--- src/rtl/packet_output_arbiter.sv ---
// packet_output_arbiter
//   Per-output-port switch allocator for a wormhole NoC router. Competing
//   input ports are arbitrated round-robin; the winner owns the output link
//   from its head flit until its tail flit (or a watchdog release), and its
//   flit stream is passed combinationally onto the output valid/ready channel.
//
// Ports
//   clk        clock, rising edge
//   rst        asynchronous active-high reset
//   req        per-input request (head flit routed to this output)
//   data_in    packed flits, input i at [i*DATA_WIDTH +: DATA_WIDTH]
//   valid_in   per-input flit valid
//   ready_in   per-input accept (only the granted input can see ready)
//   data_out   flit to the output link
//   valid_out  output flit valid
//   ready_out  downstream accept
//   grant      one-hot owner of the output, 0 when idle
//   busy       high while a packet owns the output
//   overrun    sticky, set when the watchdog forces a release
//
// state  | meaning
// IDLE   | no owner; arbitrate among req, grant on the next edge
// LOCKED | output owned by grant; flits pass through until tail/watchdog
module packet_output_arbiter #(
    parameter int INPUTS     = 3,
    parameter int DATA_WIDTH = 32,
    parameter int TYPE_WIDTH = 2,
    parameter int MAX_FLITS  = 64
) (
    input  logic                         clk,
    input  logic                         rst,
    input  logic [INPUTS-1:0]            req,
    input  logic [INPUTS*DATA_WIDTH-1:0] data_in,
    input  logic [INPUTS-1:0]            valid_in,
    output logic [INPUTS-1:0]            ready_in,
    output logic [DATA_WIDTH-1:0]        data_out,
    output logic                         valid_out,
    input  logic                         ready_out,
    output logic [INPUTS-1:0]            grant,
    output logic                         busy,
    output logic                         overrun
);

    localparam int PW = $clog2(INPUTS);
    localparam int CW = $clog2(MAX_FLITS);
    localparam logic [TYPE_WIDTH-1:0] TYPE_TAIL = TYPE_WIDTH'(3);
    localparam logic [CW-1:0]         CNT_LAST  = CW'(MAX_FLITS - 1);
    localparam logic [PW-1:0]         PTR_INIT  = PW'(INPUTS - 1);

    typedef enum logic {
        ST_IDLE,
        ST_LOCKED
    } state_t;

    state_t            state_q, state_d;
    logic [INPUTS-1:0] grant_q, grant_d;
    logic [PW-1:0]     ptr_q, ptr_d;
    logic [CW-1:0]     cnt_q, cnt_d;
    logic              overrun_q, overrun_d;

    logic [PW-1:0]     gidx;
    logic              xfer;
    logic              is_tail;
    logic              release_pkt;
    logic              found;

    always_ff @(posedge clk or posedge rst) begin
        if (rst) begin
            state_q   <= ST_IDLE;
            grant_q   <= '0;
            ptr_q     <= PTR_INIT;
            cnt_q     <= '0;
            overrun_q <= 1'b0;
        end else begin
            state_q   <= state_d;
            grant_q   <= grant_d;
            ptr_q     <= ptr_d;
            cnt_q     <= cnt_d;
            overrun_q <= overrun_d;
        end
    end

    // Index of the current owner, used to move the round-robin pointer.
    always_comb begin
        gidx = '0;
        for (int i = 0; i < INPUTS; i++) begin
            if (grant_q[i]) begin
                gidx = PW'(i);
            end
        end
    end

    // Zero-cycle passthrough of the owner's channel. grant_q is zero in IDLE
    // (and while reset is held), so every output falls to 0 there.
    always_comb begin
        data_out  = '0;
        valid_out = 1'b0;
        ready_in  = '0;
        for (int i = 0; i < INPUTS; i++) begin
            if (grant_q[i]) begin
                data_out    = data_in[i*DATA_WIDTH +: DATA_WIDTH];
                valid_out   = valid_in[i];
                ready_in[i] = ready_out;
            end
        end
    end

    assign xfer        = (state_q == ST_LOCKED) && valid_out && ready_out;
    assign is_tail     = (data_out[DATA_WIDTH-1 -: TYPE_WIDTH] == TYPE_TAIL);
    assign release_pkt = xfer && (is_tail || (cnt_q == CNT_LAST));

    always_comb begin
        state_d   = state_q;
        grant_d   = grant_q;
        ptr_d     = ptr_q;
        cnt_d     = cnt_q;
        overrun_d = overrun_q;
        found     = 1'b0;
        case (state_q)
            ST_IDLE: begin
                // Search from pointer+1 upward, wrapping; the last owner
                // is therefore considered last.
                for (int k = 1; k <= INPUTS; k++) begin
                    for (int i = 0; i < INPUTS; i++) begin
                        if (!found && req[i] && (i == (int'(ptr_q) + k) % INPUTS)) begin
                            found      = 1'b1;
                            grant_d    = '0;
                            grant_d[i] = 1'b1;
                        end
                    end
                end
                if (found) begin
                    state_d = ST_LOCKED;
                    cnt_d   = '0;
                end
            end
            ST_LOCKED: begin
                if (xfer) begin
                    cnt_d = cnt_q + CW'(1);
                end
                if (release_pkt) begin
                    state_d = ST_IDLE;
                    grant_d = '0;
                    ptr_d   = gidx;
                    if (!is_tail) begin
                        overrun_d = 1'b1;
                    end
                end
            end
            default: begin
                state_d = ST_IDLE;
                grant_d = '0;
            end
        endcase
    end

    assign grant   = grant_q;
    assign busy    = (state_q == ST_LOCKED);
    assign overrun = overrun_q;

endmodule

--- config.mk ---
export PLATFORM = asap7
export DESIGN_NAME = packet_output_arbiter
export DESIGN_NICKNAME = d
export VERILOG_FILES = /design/src/rtl/packet_output_arbiter.sv
export SDC_FILE = /design/constraint.sdc
export NUM_CORES = 1
export LEC_CHECK = 0
export ABC_CLOCK_PERIOD_IN_PS = 220
export BUFFER_PORTS_ARGS = -buffer_cell BUFx2_ASAP7_75t_R
export CORE_ASPECT_RATIO = 0.75
export CORE_MARGIN = 1
export CORE_UTILIZATION = 42
export CORNER = BC
export DETAILED_ROUTE_END_ITERATION = 10
export PLACE_DENSITY = 0.87
export SETUP_SLACK_MARGIN = 5.0
export SYNTH_ARGS = -nofsm -noshare
export SYNTH_HDL_FRONTEND = slang
export SYNTH_SLANG_ARGS = --single-unit
export TNS_END_PERCENT = 10
--- constraint.sdc ---
# times in ps, capacitances in fF
create_clock -name clk -period 220 [get_ports clk]
set_clock_uncertainty 20 [all_clocks]
set_input_delay 11 -clock clk [delete_from_list [all_inputs] [get_ports clk]]
set_output_delay 11 -clock clk [all_outputs]
set_load 2 [all_outputs]
Word level (Yosys, flattened, before mapping)
Cells that the tools add are included.
{ "classes": {"n_addsub": 4, "div_mod_pow": 3, "n_eq_ne": 12, "reduce_logical": 36, "bitwise_logic": 2, "mux": 46} }
{ "ops": {"columns": ["op", "n"], "rows": [
  ["2-bit by 32-bit == test with 1-bit output, first input constant", 3],
  ["3-bit by 32-bit == test with 1-bit output, first input constant", 3],
  ["32-bit logical NOT", 3],
  ["32-bit by 3-bit modulo with 32-bit output, second input constant", 3],
  ["32-bit two-way mux", 3],
  ["3-bit two-way mux", 10],
  ["1-bit two-way mux", 27],
  ["1-bit logical AND", 20],
  ["6-bit two-way mux", 2],
  ["6-bit one-hot mux with 2 select lines", 1],
  ["10-bit inequality test, second input constant", 1],
  ["1-bit logical NOT", 8],
  ["2-bit by 2-bit adder with 3-bit output, second input constant", 2],
  ["6-bit by 1-bit adder with 6-bit output, second input constant", 1],
  ["6-bit == test, second input constant", 1],
  ["3-bit one-hot mux with 2 select lines", 1],
  ["2-bit AND reduction", 3],
  ["2-bit by 1-bit inequality test with 1-bit output, second input constant", 2],
  ["2-bit by 1-bit adder with 3-bit output, second input constant", 1],
  ["3-bit AND reduction", 1],
  ["2-bit == test, second input constant", 1],
  ["2-bit two-way mux", 1],
  ["2-bit inequality test, second input constant", 1],
  ["1-bit NOT", 2],
  ["other kinds (2)", 2]
]} }
{ "totals": {"inputBits": 105, "reg_bits": 13, "wordCells": 108, "output_inout_bits": 41} }

Depth between registers and ports, before layout
Gate-level depths: netlist of the first run.
{ "depth": {"depth_word": 48, "depth_mapped": 6} }

Worst setup path before layout of the first run
Ideal clock, no wire load.
{ "synth_timing": {"path_type": "register to register", "start": "reg grant_q[1] (netlist: grant[1])", "end": "reg ptr_q[0]", "synth_period_minus_slack_ps": 201.5, "path_buffers": 0, "t_arrival_ps": 166.3, "setup_ps": 15.2, "slack_ps": 18.5, "path_stages_with_launch": 6, "path_cell_list": "DFFASRHQNx1 AND2x2 AO221x1 AND2x2 OA211x2 AOI21x1"} }
{ "synth_via": {"elab_chain_cells": 6, "elab_cells_between_ends": 12} }
{ "synth_lines": {"columns": ["element", "line_no", "source"], "rows": [
  ["start: declaration", "56", "logic [INPUTS-1:0] grant_q, grant_d;"],
  ["start signal: assignment", "76", "grant_q <= grant_d;"],
  ["32-bit two-way mux / 1-bit two-way mux (equally long branches) (2 in series)", "100", "if (grant_q[i]) begin"],
  ["2-bit == test / 1-bit logical AND (equally long branches)", "109, 108", null],
  ["1-bit logical OR / 1-bit logical AND (equally long branches)", "110, 108", null],
  ["1-bit logical AND", "110", "assign release_pkt = xfer && (is_tail || (cnt_q == CNT_LAST));"],
  ["2-bit AND reduction (no line)", null, null],
  ["end signal: assignment", "77", "ptr_q <= ptr_d;"],
  ["end: declaration", "57", "logic [PW-1:0] ptr_q, ptr_d;"]
]} }
Parallel ways exist; a longest one is shown, timed or not.
A chain may end at the register's enable or synchronous reset.

Worst setup path in the final report of the first run
{ "layout_timing": {"start": "reg grant_q[1] (netlist: grant[1])", "end": "reg grant_q[1] (netlist: grant[1])"} }
{ "layout_via": {"elab_chain_cells": 7, "elab_cells_between_ends": 11} }
{ "layout_lines": {"columns": ["element", "line_no"], "rows": [
  ["32-bit two-way mux / 1-bit two-way mux (equally long branches) (2 in series)", "100"],
  ["2-bit == test / 1-bit logical AND (equally long branches)", "109, 108"],
  ["1-bit logical OR / 1-bit logical AND (equally long branches)", "110, 108"],
  ["1-bit logical AND (*)", "110"],
  ["2-bit by 1-bit inequality test with 1-bit output (no line) (*)", null],
  ["2-bit AND reduction (no line) (*)", null]
]} }
Mark *: on every way between the ends. The rest lies on a longest branch, timed or not.

==> qor.csv, run 1 <==
metric,value,unit
grt_first_pass_wirelength,1220,um
timing_max_transition_violations_final,0,
placeableCoreArea,54.0,sq um
post_synth_num_cell_types,24,
drt_drc_violations_left,0,
power_leakage,0.0215,uW
worst_r2r_path_depth,7,
critical_path_peak_fanout,6,
timing.final.crit_share,96.4,%
worst_ep_required_time,219,ps
min_delay_worst_endpoint,grant[2]$_DFFE_PP0P_,
start_kind,register,
die_h,8.55,um
numPortBuffers,145,
unrepaired_setup_endpoints_after_global_routing,true,
timing_worst_slew_pin_value,61.9,ps
globalplace.congestion,0.558,
power_density,35700,nW/um^2
m3RoutedLength,332,um
max-cap-violations,0,
hold_violations,0,
hold_path_class,input pin to register,
wire_length_on_m4,133,um
yosys.area.top_type_share,20.6,%
detail_route.vias_per_cell,6.86,
final.min_clock_period,212,ps
synthCells,204,
h_tree_depth,1,
final_cell_count_no_fill,414,
dp.final_hpwl,643,um
grtUsageTotal,10.2,%
timing.setup.critical_path_class,register to register,
cts.sink_count,13,
die_area,91.8,sq um
grt_start_max_net_pins,37,
clkTransAtPathRegs,17,ps
drt_first_iter_violations,94,
fmax,4.71,GHz
detail-route-antenna-nets,0,
globalRoute.totalOverflow,0,
io_pins,146,
clk_root_buffer_cell,BUFx2_ASAP7_75t_R,
syn-cell-area,24.0,sq um
final_nets,474,
clock_latency,31,ps
synth-seq-cells,13,
regToRegStartpoint,grant[1]$_DFFE_PP0P_,
synthesis.area_per_instance,0.118,sq um
post-synth-top-area-cell,AO221x1_ASAP7_75t_R,
hold_depth,4,
worst-endpoint-arrival,212,ps
worstPathCellList,BUFx3 > BUFx3 > AND2x2 > AO221x1 > AND4x1 > OAI21x1 > AO32x1,
seq_area_frac_synth,20.5,%
reg2reg_to,grant[1]$_DFFE_PP0P_,
post_drt_wl_per_cell,1.90,um
routed_wirelength,787,um
diodes,0,
cts_made_buffers,3,
syn_to_layout_area_delta,55.6,%
fin_worst_hold_slack,2.33,ps
timing.final.setup_violations,0,
die_x_extent,10.7,um
initial_util,44.5,%
cts_tree,built,
synth_warnings,1,
critical_path.slowest_cell,DFFASRHQNx1_ASAP7_75t_R,
regToRegSetupSlack,8,ps
route.vias.total,2841,
critical-path-top-cell-by-count,BUFx3_ASAP7_75t_R,
wl_m2,252,um
synth.area.top_cells,"AO221x1_ASAP7_75t_R, DFFASRHQNx1_ASAP7_75t_R, AND2x2_ASAP7_75t_R, OA21x2_ASAP7_75t_R, BUFx2_ASAP7_75t_R",
min_from,req[0],
slew-limit-headroom,80.6,%
vdd_drop_max,15.4,mV
drtPass1Iterations,4,
cp-end-kind,register,
rows,23,
layout_commonest_cell,BUFx2_ASAP7_75t_R,
layout_common_cells,"BUFx2_ASAP7_75t_R, AND2x2_ASAP7_75t_R, AO221x1_ASAP7_75t_R",
first_global_vias,2565,
run_status,finished clean,
dp_cells,400,
fillerInstances,308,
cpPeakStageDelay,40,ps
layout-drive-gt1-share,69.3,%
cts_max_path_buffers,2,
timing.setup.tns,0,ps
==> sequential cells by signal, summed over array words and instances (netlist names) <==
signal,count
busy,1
cnt_q,6
grant,3
overrun,1
ptr_q,2
==> worst max-delay path by stage <==
stage	startpoint	end	slack [ps]	cells past startpoint
floorplan	grant[1]$_DFFE_PP0P_	ptr_q[0]$_DFFE_PP0P_	18	5
global placement	grant[1]$_DFFE_PP0P_	ptr_q[1]$_DFFE_PP1P_	15	5
detailed placement	grant[1]$_DFFE_PP0P_	ptr_q[0]$_DFFE_PP0P_	12	5
CTS	grant[2]$_DFFE_PP0P_	data_out[24]	5	5
global route	grant[1]$_DFFE_PP0P_	data_out[14]	3	6
finish	grant[1]$_DFFE_PP0P_	grant[1]$_DFFE_PP0P_	8	7
==> critical path: cells and delay by family (launching register included) <==
family / cells / cell delay, ps
AOI/OAI and AO/OA: 3 / 70
DFF: 1 / 40
buffers and inverters: 2 / 35
and+or+nand+nor: 2 / 34
==> power breakdown <==
part / total [uW] / internal (uW) / switching, uW
clock: 52.9 / 24.2 / 28.7
sequential: 161 / 128 / 32.8
combinational: 1120 / 617 / 505
total: 1340 / 770 / 566
==> layout make-up <==
class / instances / area [sq um] / area share, %
repair buffers: 166 / 12.6 / 33.7
tie cells: 13 / 0.569 / 1.52
multi-input cells: 156 / 16.9 / 45.2
flip-flops and latches: 13 / 4.93 / 13.2
inverters: 16 / 0.758 / 2.03
clock buffers: 4 / 0.292 / 0.780
well taps: 46 / 1.34 / 3.59
==> cells by family after synthesis <==
logic type             share of synthesized area [%]
AOI/OAI and AO/OA                               45.6
and+or+nand+nor                                 24.8
other                                          0.182
buffers and inverters                           8.92
DFF                                             20.5
==> synth_stat cells, drive strengths merged <==
cell,n
OAI21,3
OA211,5
OR2,2
AOI21,4
AO21,7
AO31,2
AND3,3
AO32,2
OR4,2
AND2,41
NAND2,6
OR3,4
INV,16
OR5,1
DFFASRHQN,13
OA21,32
TIEHI,1
NOR2,5
AO221,34
AND4,3
BUF,18
==> layer usage <==
metal / vias to the layer above / track usage, % / part of all wire [%]
M7: - / 0 / 0
M1: 1079 / - / -
M5: 0 / 5.13 / 8.8
M3: 264 / 18.1 / 42
M6: 0 / 0 / 0
M2: 1428 / 21.0 / 32
M4: 70 / 6.03 / 17
==> per-stage QoR <==
step | instance area (sq um) | setup WS [ps] | util [%] | power [uW]
after detailed placement | 36.1 | 12.3 | 66.9 | 1250
after CTS | 37.3 | 4.59 | 69.0 | 1330
after global routing | 37.4 | 2.90 | 69.2 | 1380
after floorplan | 24.6 | 18.5 | - | 964
after global placement | 36.1 | 15.0 | 66.9 | 1250
final | 37.4 | 7.89 | 69.2 | 1340
==> timing repair <==
item,CTS,global route
resized for setup,4,4
pin swaps,0,3
hold buffers,8,0
setup buffers,2,0
hold endpoints to repair,15,0
setup endpoints to repair,30,32
(Power assumes the default switching activity.)
==> inputs of run 2 (changes only) <==
Settings changed: ABC_AREA set to 1, CORE_UTILIZATION 42 to 36, PLACE_DENSITY 0.87 to 0.79.
==> qor.csv, run 2 <==
metric,value,unit,change
die_h,8.84,um,was 8.55 um
share_of_the_synthesized_netlist_area_taken_by_xor_and_xnor_gates,1.43,%,was 0%
clk_root_buffer_cell,BUFx2_ASAP7_75t_R,,unchanged
io_pins,146,,unchanged
synthAdderAreaFrac,0,%,unchanged
seq_area_frac_synth,21.9,%,was 20.5%
globalRoute.totalOverflow,0,,unchanged
top_register,cnt_q,,unchanged
synthMostInstantiatedCell,AND2x2_ASAP7_75t_R,,unchanged
globalplace.congestion,0.580,,was 0.558
worst_ep_required_time,189,ps,was 219 ps
power_density,32800,nW/um^2,was 35700 nW/um^2
layout_commonest_cell,BUFx2_ASAP7_75t_R,,unchanged
post_drt_wl_per_cell,1.79,um,was 1.90 um
vdd_drop_max,8.25,mV,was 15.4 mV
fmax,4.53,GHz,was 4.71 GHz
hold_violations,0,,unchanged
detail-route-antenna-nets,0,,unchanged
hold_path_class,input pin to register,,unchanged
numPortBuffers,145,,unchanged
dp.final_hpwl,624,um,was 643 um
m3RoutedLength,300,um,was 332 um
worst_slack,-0.942,ps,was 7.89 ps
cts.sink_count,13,,unchanged
timing_max_transition_violations_final,0,,unchanged
synth_compound_gate_area_share,31.6,%,was 45.6%
layout_common_cells,"BUFx2_ASAP7_75t_R, AND2x2_ASAP7_75t_R, AO221x1_ASAP7_75t_R",,unchanged
die_area,98.3,sq um,was 91.8 sq um
worst-endpoint-arrival,190,ps,was 212 ps
worstPathCellList,BUFx3 > NOR2x2 > BUFx6f > AO221x1 > BUFx2,,was BUFx3 > BUFx3 > AND2x2 > AO221x1 > AND4x1 > OAI21x1 > AO32x1
timing.setup.critical_path_class,register to primary output,,was register to register
cp-end-kind,primary output,,was register
post-synth-top-area-cell,DFFASRHQNx1_ASAP7_75t_R,,was AO221x1_ASAP7_75t_R
timing.setup.tns,-3.85,ps,was 0 ps
violations,negative setup slack,,
synthesis.area_per_instance,0.119,sq um,was 0.118 sq um
synth_comb_area_leader,simple AND/OR/NAND/NOR gates,,was compound AO/OA/AOI/OAI gates
grtUsageTotal,8.98,%,was 10.2%
cts_made_buffers,3,,unchanged
cts_tree,built,,unchanged
timing_worst_slew_pin_value,76.9,ps,was 61.9 ps
routed_wirelength,736,um,was 787 um
diodes,0,,unchanged
critical_path.slowest_cell,DFFASRHQNx1_ASAP7_75t_R,,unchanged
post-layout-total-power,1200,uW,was 1340 uW
route.vias.total,2516,,was 2841
clkTransAtPathRegs,17,ps,about the same
syn_to_layout_area_delta,63.6,%,was 55.6%
run_status,"complete, but fails checks",,was finished clean
unrepaired_setup_endpoints_after_global_routing,true,,unchanged
wl_m2,241,um,was 252 um
ys_async_sr_fraction,100,%,unchanged
fillerInstances,343,,was 308
synth.area.top_cells,"DFFASRHQNx1_ASAP7_75t_R, AO221x1_ASAP7_75t_R, AND2x2_ASAP7_75t_R, NOR2x1_ASAP7_75t_R, INVx1_ASAP7_75t_R",,"was AO221x1_ASAP7_75t_R, DFFASRHQNx1_ASAP7_75t_R, AND2x2_ASAP7_75t_R, OA21x2_ASAP7_75t_R, BUFx2_ASAP7_75t_R"
timing.final.setup_violations,7,,was 0
clock_latency,31,ps,about the same
largest_register_ff_count,6,,unchanged
synth-seq-cells,13,,unchanged
post_synth_num_cell_types,29,,was 24
detail_route.vias_per_cell,6.11,,was 6.86
start_kind,register,,unchanged
drt_first_iter_violations,71,,was 94
syn-cell-area,22.5,sq um,was 24.0 sq um
dominantRegCellSynth,DFFASRHQNx1_ASAP7_75t_R,,unchanged
placeableCoreArea,61.2,sq um,was 54.0 sq um
timing.final.crit_share,100,%,was 96.4%
yosys-top-cells-count,"AND2x2_ASAP7_75t_R, AO221x1_ASAP7_75t_R, INVx1_ASAP7_75t_R, NOR2x1_ASAP7_75t_R, DFFASRHQNx1_ASAP7_75t_R",,"was AND2x2_ASAP7_75t_R, AO221x1_ASAP7_75t_R, OA21x2_ASAP7_75t_R, BUFx2_ASAP7_75t_R, INVx1_ASAP7_75t_R"
critical_path_peak_fanout,30,,was 6
final_nets,468,,was 474
slew-limit-headroom,76.0,%,was 80.6%
rows,25,,was 23
first_global_vias,2523,,was 2565
wire_length_on_m4,99,um,was 133 um
cts_max_path_buffers,2,,unchanged
synthCells,188,,was 204
die_x_extent,11.1,um,was 10.7 um
initial_util,36.7,%,was 44.5%
synth_simple_gate_area_share,33.5,%,was 24.8%
yosys.area.top_type_share,21.9,%,was 20.6%
grt_start_max_net_pins,33,,was 37
power_leakage,0.0210,uW,was 0.0215 uW
layout-drive-gt1-share,62.2,%,was 69.3%
drtPass1Iterations,4,,unchanged
cpPeakStageDelay,55,ps,was 40 ps
final.min_clock_period,221,ps,was 212 ps
synth_warnings,1,,unchanged
drt_drc_violations_left,0,,unchanged
max-cap-violations,0,,unchanged
h_tree_depth,1,,unchanged
grt_first_pass_wirelength,1140,um,was 1220 um
run 2: metrics by stage:
step | util (%) | setup slack (ps) | hold slack [ps] | cells | area [sq um]
after floorplan | - | 6.26 | -6.00 | 200 | 23.0
after global placement | 56.5 | 5.32 | 11.1 | 390 | 34.6
after detailed placement | 56.5 | 2.01 | 11.1 | 390 | 34.6
after CTS | 59.5 | 2.93 | 6.33 | 410 | 36.4
after global routing | 60.0 | -5.42 | 7.74 | 412 | 36.7
final | 60.0 | -0.942 | 7.65 | 412 | 36.7
run 2: cells by family (layout without fill, tap and decap cells):
kind of cell,count (synthesis),in the layout
simple gates,77,77
buf+inv,40,202
xor+xnor,2,2
flops,13,13
compound gates,55,55
other cells,1,13
run 2: routing by layer:
layer	global-route usage (%)	part of all wire (%)
M2	17.9	33
M7	0	0
M5	5.53	13
M6	0	0
M3	15.8	41
M4	5.15	13
run 2: layout make-up:
class / count / area, sq um / share of cell area (%)
multi-input cells: 134 / 14.9 / 40.6
repair buffers: 172 / 13.3 / 36.2
flip-flops and latches: 13 / 4.93 / 13.4
well taps: 50 / 1.46 / 3.97
inverters: 26 / 1.28 / 3.49
tie cells: 13 / 0.569 / 1.55
clock buffers: 4 / 0.292 / 0.794
run 2: critical path, delay by kind of cell, from the launching register on:
family | cells | cell delay, ps
buf+inv | 3 | 58
flops | 1 | 55
simple gates | 1 | 12
compound gates | 1 | 26
run 2: worst paths after layout:
path                                      start                    to  slack, ps  cells after the start
setup / recovery           grant[1]$_DFFE_PP0P_          data_out[13]       -0.9                      5
hold / removal                           req[0]  grant[1]$_DFFE_PP0P_          8                      6
setup reg to reg           grant[1]$_DFFE_PP0P_  ptr_q[1]$_DFFE_PP1P_          2                      8
hold reg to reg            cnt_q[2]$_DFFE_PP0P_  cnt_q[2]$_DFFE_PP0P_         19                      1
max in group asynchronous                   rst  cnt_q[5]$_DFFE_PP0P_        123                      6
min in group asynchronous                   rst  ptr_q[0]$_DFFE_PP0P_         10                      5
run 2: what timing repair did:
action / in CTS / in global routing
hold endpoints to repair: 16 / 0
pin swaps: 2 / 14
gates resized for setup: 7 / 8
setup buffers: 7 / 1
hold buffers: 9 / 0
gates cloned: 0 / 1
endpoints found under the setup margin: 33 / 35
run 2: where the power goes:
group	switching, uW	leakage [uW]	internal (uW)
clock	28.8	0.000174	24.2
sequential	52.9	0.00150	149
combinational	460	0.0194	489
==> inputs of run 3 (changes only) <==
Settings changed: ABC_CLOCK_PERIOD_IN_PS 220 to 280, HOLD_SLACK_MARGIN set to 10.0, SKIP_CTS_REPAIR_TIMING set to 1.
Clock period 220 ps to 280 ps, I/O delays scaled along.
==> qor.csv, run 3 (same netlist as run 2, synthesis figures left out) <==
metric,value,unit,change
detail-route-antenna-nets,0,,unchanged
syn_to_layout_area_delta,57.9,%,was 63.6%
die_x_extent,11.1,um,unchanged
worstPathCellList,NAND2x2 > NOR2x2 > BUFx3 > AO221x1 > BUFx2,,was BUFx3 > NOR2x2 > BUFx6f > AO221x1 > BUFx2
max-cap-violations,0,,unchanged
cts.sink_count,13,,unchanged
wire_length_on_m4,100,um,was 99 um
power_density,25000,nW/um^2,was 32800 nW/um^2
dp.final_hpwl,616,um,was 624 um
detail_route.vias_per_cell,6.14,,was 6.11
layout_common_cells,"BUFx2_ASAP7_75t_R, AND2x2_ASAP7_75t_R, AO221x1_ASAP7_75t_R",,unchanged
clkTransAtPathRegs,18,ps,was 17 ps
fillerInstances,369,,was 343
timing.setup.critical_path_class,register to primary output,,unchanged
cts_made_buffers,3,,unchanged
placedInstanceArea,34.1,sq um,was 34.6 sq um
cp-end-kind,primary output,,unchanged
slew-limit-headroom,79.2,%,was 76.0%
critical_path_peak_fanout,30,,unchanged
start_kind,register,,unchanged
m3RoutedLength,295,um,was 300 um
route.vias.total,2479,,was 2516
worst_ep_required_time,246,ps,was 189 ps
power_leakage,0.0193,uW,was 0.0210 uW
cpPeakStageDelay,68,ps,was 55 ps
timing_max_transition_violations_final,0,,unchanged
drt_drc_violations_left,0,,unchanged
unrepaired_setup_endpoints_after_global_routing,false,,was true
largest_register_ff_count,6,,unchanged
clk_root_buffer_cell,BUFx2_ASAP7_75t_R,,unchanged
cts_max_path_buffers,2,,unchanged
vdd_drop_max,5.50,mV,was 8.25 mV
worst_path_dominant_cell_family,flip-flops,,was buffers and inverters
routed_wirelength,722,um,was 736 um
diodes,0,,unchanged
die_h,8.84,um,unchanged
top_register,cnt_q,,unchanged
placeableCoreArea,61.2,sq um,unchanged
die_area,98.3,sq um,unchanged
io_pins,146,,unchanged
grtUsageTotal,8.84,%,was 8.98%
fmax,4.02,GHz,
timing.final.crit_share,88.9,%,
rows,25,,unchanged
final_nets,460,,was 468
grt_start_max_net_pins,33,,unchanged
hold_violations,0,,unchanged
timing_worst_slew_pin_value,66.7,ps,was 76.9 ps
postLayoutCoreUtil,57.9,%,was 60.0%
clock_latency,30,ps,was 31 ps
layout-drive-gt1-share,61.0,%,was 62.2%
fin_worst_hold_slack,9.42,ps,was 7.65 ps
cts_tree,built,,unchanged
grt_first_pass_wirelength,1120,um,was 1140 um
timing.critical_path.buf_inv,2,,was 3
run_status,finished clean,,"was complete, but fails checks"
timing.final.setup_violations,0,,was 7
critical_path.slowest_cell,DFFASRHQNx1_ASAP7_75t_R,,unchanged
layout.cell_area.non_filler,35.5,sq um,was 36.7 sq um
layout_commonest_cell,BUFx2_ASAP7_75t_R,,unchanged
post_drt_wl_per_cell,1.79,um,about the same
drtPass1Iterations,4,,unchanged
drt_first_iter_violations,126,,was 71
timing.setup.tns,0,ps,was -3.85 ps
globalplace.congestion,0.576,,was 0.580
first_global_vias,2509,,was 2523
globalRoute.totalOverflow,0,,unchanged
final.min_clock_period,249,ps,
post-layout-total-power,888,uW,was 1200 uW
initial_util,36.7,%,unchanged
wl_m2,223,um,was 241 um
numPortBuffers,145,,unchanged
h_tree_depth,1,,unchanged
worst-endpoint-arrival,215,ps,was 190 ps
hold_path_class,input pin to register,,unchanged
run 3: cell types whose count changed in the layout (fill, tap and decap cells not counted):
cell	previous run	this run
BUFx3_ASAP7_75t_R	18	4
BUFx2_ASAP7_75t_R	153	164
BUFx6f_ASAP7_75t_R	4	0
BUFx12f_ASAP7_75t_R	1	0
INVx1_ASAP7_75t_R	22	23
INVx2_ASAP7_75t_R	3	2
run 3: routing by layer:
layer	up-vias	part of all wire, %	track usage, %
M1	976	-	-
M2	1175	31	16.8
M3	220	41	15.3
M4	108	14	5.61
M5	0	14	6.23
M6	0	0	0
M7	-	0	0
run 3: power breakdown:
| group | internal [uW] | switching (uW) |
|---|---|---|
| sequential | 117 | 53.0 |
| clock | 19.0 | 22.6 |
| combinational | 337 | 340 |
| total | 473 | 415 |
run 3: stage by stage:
step / setup slack [ps] / cells
2_1_floorplan: 66.3 / 200
3_3_place_gp: 45.2 / 385
6_report: 31.1 / 404
4_1_cts: 34.5 / 389
5_1_grt: 23.8 / 404
3_5_place_dp: 41.7 / 385
run 3: worst register-to-register path: cells and delay by family (launching register included):
kind	cells	stage delay, ps
buf+inv	2	43
compound gates	2	37
simple gates	5	67
flops	1	69
run 3: worst paths after layout:
| kind | startpoint | endpoint | slack [ps] | cells past startpoint |
|---|---|---|---|---|
| min reg2reg | cnt_q[2]$_DFFE_PP0P_ | cnt_q[2]$_DFFE_PP0P_ | 18 | 1 |
| max in group asynchronous | rst | cnt_q[4]$_DFFE_PP0P_ | 181 | 8 |
| min in group asynchronous | rst | ptr_q[1]$_DFFE_PP1P_ | 18 | 7 |
| max reg2reg | grant[2]$_DFFE_PP0P_ | grant[2]$_DFFE_PP0P_ | 33 | 9 |
| max | grant[1]$_DFFE_PP0P_ | data_out[13] | 31 | 5 |
| min | ready_out | cnt_q[2]$_DFFE_PP0P_ | 9 | 6 |
run 3: layout make-up:
cell class	instances	area [sq um]	share of cell area (%)
multi-input combinational	134	14.9	42.1
timing repair buffer	164	12.0	33.9
sequential	13	4.93	13.9
tap	50	1.46	4.11
inverter	26	1.27	3.58
tie	13	0.569	1.60
clock buffer	4	0.292	0.822
